File: src/rtl/state_loader.sv
// Serial row loader for the encoder: assembles 64 rows of 25 bits into one
// state, pulses start, then waits for the encoder to finish.
module state_loader #(
  parameter int ROWS  = 64,
  parameter int ROW_W = 25
) (
  input  logic                    clk,
  input  logic                    reset,
  input  logic                    in_valid,
  output logic                    in_ready,
  input  logic [ROW_W-1:0]        in_row,
  input  logic                    in_first,
  output logic [ROWS*ROW_W-1:0]   raw_data,
  output logic                    start,
  input  logic                    enc_ready,
  output logic                    busy,
  output logic [15:0]             blk_cnt
);

  localparam int STATE_W = ROWS * ROW_W;
  localparam int CW      = $clog2(ROWS);

  typedef enum logic [1:0] {
    S_LOAD,
    S_FIRE,
    S_WAIT
  } state_e;

  state_e                          state_q, state_d;
  logic [CW-1:0]                   row_cnt_q, row_cnt_d;
  logic [ROW_W-1:0][ROWS-1:0]      raw_q, raw_d;
  logic                            start_q, start_d;
  logic                            rdy_prev_q, rdy_prev_d;
  logic [15:0]                     blk_cnt_q, blk_cnt_d;
  logic [CW-1:0]                   wr_z;

  // Lane-major packing puts row z, lane j at bit ROWS*j + z.
  assign raw_data = STATE_W'(raw_q);
  assign start    = start_q;
  assign blk_cnt  = blk_cnt_q;
  assign in_ready = (state_q == S_LOAD);
  assign busy     = (state_q != S_LOAD);

  assign wr_z = in_first ? '0 : row_cnt_q;

  always_comb begin
    state_d    = state_q;
    row_cnt_d  = row_cnt_q;
    raw_d      = raw_q;
    start_d    = 1'b0;
    rdy_prev_d = enc_ready;
    blk_cnt_d  = blk_cnt_q;
    unique case (state_q)
      S_LOAD: begin
        if (in_valid) begin
          for (int j = 0; j < ROW_W; j++) begin
            raw_d[j][wr_z] = in_row[j];
          end
          if (in_first) begin
            row_cnt_d = CW'(1);
          end else if (row_cnt_q == CW'(ROWS - 1)) begin
            row_cnt_d = '0;
            state_d   = S_FIRE;
            start_d   = 1'b1;
          end else begin
            row_cnt_d = row_cnt_q + CW'(1);
          end
        end
      end
      S_FIRE: begin
        // Forget any Ready level left over from the previous block.
        rdy_prev_d = 1'b0;
        state_d    = S_WAIT;
      end
      S_WAIT: begin
        if (!rdy_prev_q && enc_ready) begin
          state_d   = S_LOAD;
          blk_cnt_d = blk_cnt_q + 16'd1;
        end
      end
      default: state_d = S_LOAD;
    endcase
  end

  always_ff @(posedge clk) begin
    if (reset) begin
      state_q    <= S_LOAD;
      row_cnt_q  <= '0;
      raw_q      <= '0;
      start_q    <= 1'b0;
      rdy_prev_q <= 1'b0;
      blk_cnt_q  <= '0;
    end else begin
      state_q    <= state_d;
      row_cnt_q  <= row_cnt_d;
      raw_q      <= raw_d;
      start_q    <= start_d;
      rdy_prev_q <= rdy_prev_d;
      blk_cnt_q  <= blk_cnt_d;
    end
  end

endmodule

File: config.mk
export PLATFORM = ihp-sg13g2
export DESIGN_NAME = state_loader
export DESIGN_NICKNAME = d
export VERILOG_FILES = /design/src/rtl/state_loader.sv
export SDC_FILE = /design/constraint.sdc
export NUM_CORES = 2
export LEC_CHECK = 0
export ABC_AREA = 0
export CAP_MARGIN = 30
export CORE_MARGIN = 20
export CORE_UTILIZATION = 35
export CTS_CLUSTER_DIAMETER = 60
export DETAILED_ROUTE_END_ITERATION = 12
export DONT_BUFFER_PORTS = 1
export PLACE_DENSITY = 0.59
export SKIP_CTS_REPAIR_TIMING = 1
export SYNTH_ARGS = -nofsm -noshare
export SYNTH_HDL_FRONTEND = slang
export SYNTH_SLANG_ARGS = --single-unit
File: constraint.sdc
create_clock -name clk -period 2.3 [get_ports clk]
set_input_delay 0.46 -clock clk [delete_from_list [all_inputs] [get_ports clk]]
set_output_delay 0.46 -clock clk [all_outputs]
set_load 0.1 [all_outputs]
==> results_dict.tcl <==
set metrics [dict create \
    placement.cell_area_um2 147000 \
    cellLeakagePower_nw 14500 \
    post_synth.cell_area_avg_um2 23.4 \
    powerDensity_nw_per_um2 446 \
    synthDistinctLibCells 33 \
    worstReg2RegStart "state_q[0]" \
    cp-startpoint "reset" \
    reg2reg_to "raw_data[1321]" \
    yosys_warnings 1 \
    timing.critical_path.from_type "input port" \
    grt_antenna_before_repair 11 \
    drv_fanout 1 \
    postRouteAntennaNets 0 \
    first_pass_grt_wire_length_um 543000 \
    critPathKind "input port to register" \
    global_route.overflow_total 0 \
    arrival_time_of_the_worst_setup_path_ns 2.58 \
    grt_max_degree 375 \
    fp.dieArea_um2 429000 \
    die_y_um 655 \
    place.detailed.hpwl_um 339000 \
    hold_path_startpoint "reset" \
    finalCriticalPeriod_ns 2.24 \
    pwr-share-comb_pct 2.0 \
    clk_latency_ns 0.46 \
    maxUsedRoutingLayer "Metal5" \
    reg2reg_depth 7 \
    worst_setup_hold_path_clk_slew_ns 0.02 \
    cell_area_synth_um2 132000 \
    slew-limit-headroom_pct 69.3 \
    fp.dieW_um 655 \
    switching_power_mw 11.4 \
    power.share.switching_pct 15.7 \
    wl_per_cell_um 52.2 \
    area_growth_syn_to_layout_pct 23.1 \
    failed_checks "max-fanout violations" \
    fin_nets 7925 \
    post-place-ws_ns -1.07 \
    cp_max_fo 374 \
    core_area_um2 377000 \
    status "finished with violations" \
    layout.cells.non_filler 8004 \
    internal_power_mw 61.2 \
    finalClockSkew_ns 0.0173 \
    avgViaCountPerCell 5.89 \
    ys_seq_elements 1626 \
    gp_congestion 0.638 \
    synth.yosys.seq_area_share_pct 60.1 \
    hold_path_class "input port to register" \
    crit_path_end_kind "register" \
    final_layout_size_suffix_gt1_share_pct 10.2 \
    post-route-worst-setup-slack_ns 0.0567 \
    worst_hold_slack_ns 0.197 \
    cap_violations 0 \
    tritoncts "built" \
    via_count_of_the_first_global_routing_pass 47500 \
    tightest_slew_ns 0.770 \
    final.fill_count 21400 \
    timing.fmax_ghz 0.446 \
    num_antenna_cells 0 \
    irDropWorstVdd_mv 22.9 \
    starting_density_of_the_core_pct 35.2 \
    nWellTaps 0 \
    route.detailed.drc 0 \
    detail_route.wirelength_um 418000 \
    synth_top_area_share_pct 60.1 \
    clock_root_buffer "buf_16" \
    globalRouteTotalUtil_pct 12.0 \
    layout.area.seq_um2 79700 \
    yosysTopAreaCell "dfrbpq_1" \
    final_area_um2 163000 \
    synthCells 5654 \
    ctsHtreeMaxLevel 6 \
    post-place-cells 7575 \
    metal3WireLength_um 193000 \
    area_of_the_multi_input_gates_um2 45600 \
    drt_iter0_markers 2881 \
    worst-r2r-setup-slack_ns 0.21 \
    wl_metal2_um 214000 \
    placement.io_buffers 0 \
    hold_viol_final 0 \
    num_cts_buffers 313 \
    design.portCount 1649 \
    report.final.setup_viol 0 \
    setup.worst_path.end "raw_data[1551]" \
    cts_max_path_buffers 4 \
    clock_power_share_pct 44.9 \
    final-max-slew-violation-count 0 \
    detail_route_metal4_wl_um 10300 \
    post_synth_main_area_contributors "dfrbpq_1 (60%), mux2_1 (22%), nor2b_1 (11%)" \
    post-route-period-util_pct 97.5 \
    fp-row-count 162 \
    worst_ep_required_time_ns 2.63 \
    num_vias 47200 \
    clock_sinks 1626 \
    fraction_of_power_consumed_by_sequential_logic_pct 53.1 \
    fin_util_pct 43.3 \
    first_pass_iters 5 \
    hold_depth 2 \
]
==> sequential cells by signal, indices dropped and copies added (netlist names) <==
| register | cells |
|---|---|
| raw_data | 1600 |
| row_cnt_q | 6 |
| state_q | 2 |
| blk_cnt | 16 |
| start | 1 |
| rdy_prev_q | 1 |
==> power groups by stage <==
| stage | Combinational (mW) | Sequential (mW) | Clock [mW] |
|---|---|---|---|
| finish | 1.43 | 38.6 | 32.7 |
| global route | 1.59 | 38.6 | 33.8 |
| CTS | 1.38 | 38.6 | 32.6 |
| detailed placement | 1.38 | 38.9 | 0 |
| global placement | 1.37 | 38.9 | 0 |
| floorplan | 0.823 | 38.9 | 0 |
==> cells in the mapped netlist <==
master and number:
nand2b_1 17, or3_1 5, xor2_1 1, xnor2_1 8, nand3_1 17, a21o_1 1, inv_8 1, nand2b_2 3
nor3_2 5, buf_1 315, buf_2 72, nor3_1 9, a21oi_1 10, nor4_2 4, tiehi 1, and3_1 2
buf_8 114, inv_1 13, nor2_1 22, and2_1 2, mux2_1 1603, nor2_2 1, nand4_1 7, nor4_1 4
nand3b_1 6, nand2_1 35, or2_1 6, dfrbpq_1 1626, o21ai_1 11, nand2_2 3, nor2b_1 1628, buf_4 100
or4_1 2
==> how the worst min path moves through the flow <==
stage	slack, ns	to
2_1_floorplan	0.37	row_cnt_q[4]
3_3_place_gp	0.36	blk_cnt[4]
3_5_place_dp	0.36	blk_cnt[4]
4_1_cts	-0.1	rdy_prev_q
5_1_grt	0.009	start
6_report	0.20	raw_data[1278]
==> final cells by class <==
| class | instances | area share, % |
|---|---|---|
| timing repair buffer | 902 | 5.80 |
| tie | 1626 | 7.23 |
| multi-input combinational | 3412 | 28.0 |
| clock buffer | 363 | 9.84 |
| inverter | 14 | 0.0545 |
| sequential | 1626 | 48.8 |
| clock inverter | 61 | 0.254 |
==> cell usage in the layout (no fill, tap or decap), drive strengths merged, types with 5 or more instances in the layout <==
cell,count
nor2b,1628
dfrbpq,1626
tiehi,1626
mux2,1603
buf,1263
inv,75
nand2,38
nor2,23
nand2b,20
nand3,17
nor3,14
o21ai,11
a21oi,10
xnor2,8
nor4,8
nand4,7
or2,6
nand3b,6
or3,5
==> per-layer routing <==
metal / GRT usage, % / vias to the layer above
Metal1: - / 23000
Metal2: 28.4 / 23200
Metal3: 20.2 / 957
Metal4: 0.211 / 7
Metal5: 0 / -
==> stage by stage <==
stage	setup TNS, ns	power, mW
final	0	72.7
after global routing	-81.90	74.0
after CTS	-62.28	72.6
after detailed placement	-735.46	40.3
after global placement	-790.43	40.3
after floorplan	0	39.7
==> critical path, stage by stage <==
cell and delay (ns):
buf_16 0.18, buf_1 0.11, buf_1 0.13, buf_8 0.09
buf_1 0.14, buf_2 0.14, buf_1 0.11, buf_1 0.13
buf_1 0.16, nor2b_1 0.23, buf_4 0.22, buf_4 0.14
mux2_1 0.12
==> logic make-up (layout without fill, tap and decap cells) <==
group / after synthesis / in the layout / share of synthesized area [%]
AO/OA/AOI/OAI: 22 / 22 / 0.153
flip-flops: 1626 / 1626 / 60.1
XOR/XNOR: 9 / 9 / 0.0986
AND/OR/NAND/NOR: 1778 / 1778 / 12.2
other: 1 / 1626 / 0.00548
multiplexers: 1603 / 1603 / 22.0
buffers and inverters: 615 / 1340 / 5.41
Note: power is estimated with default switching activity, not from simulation.
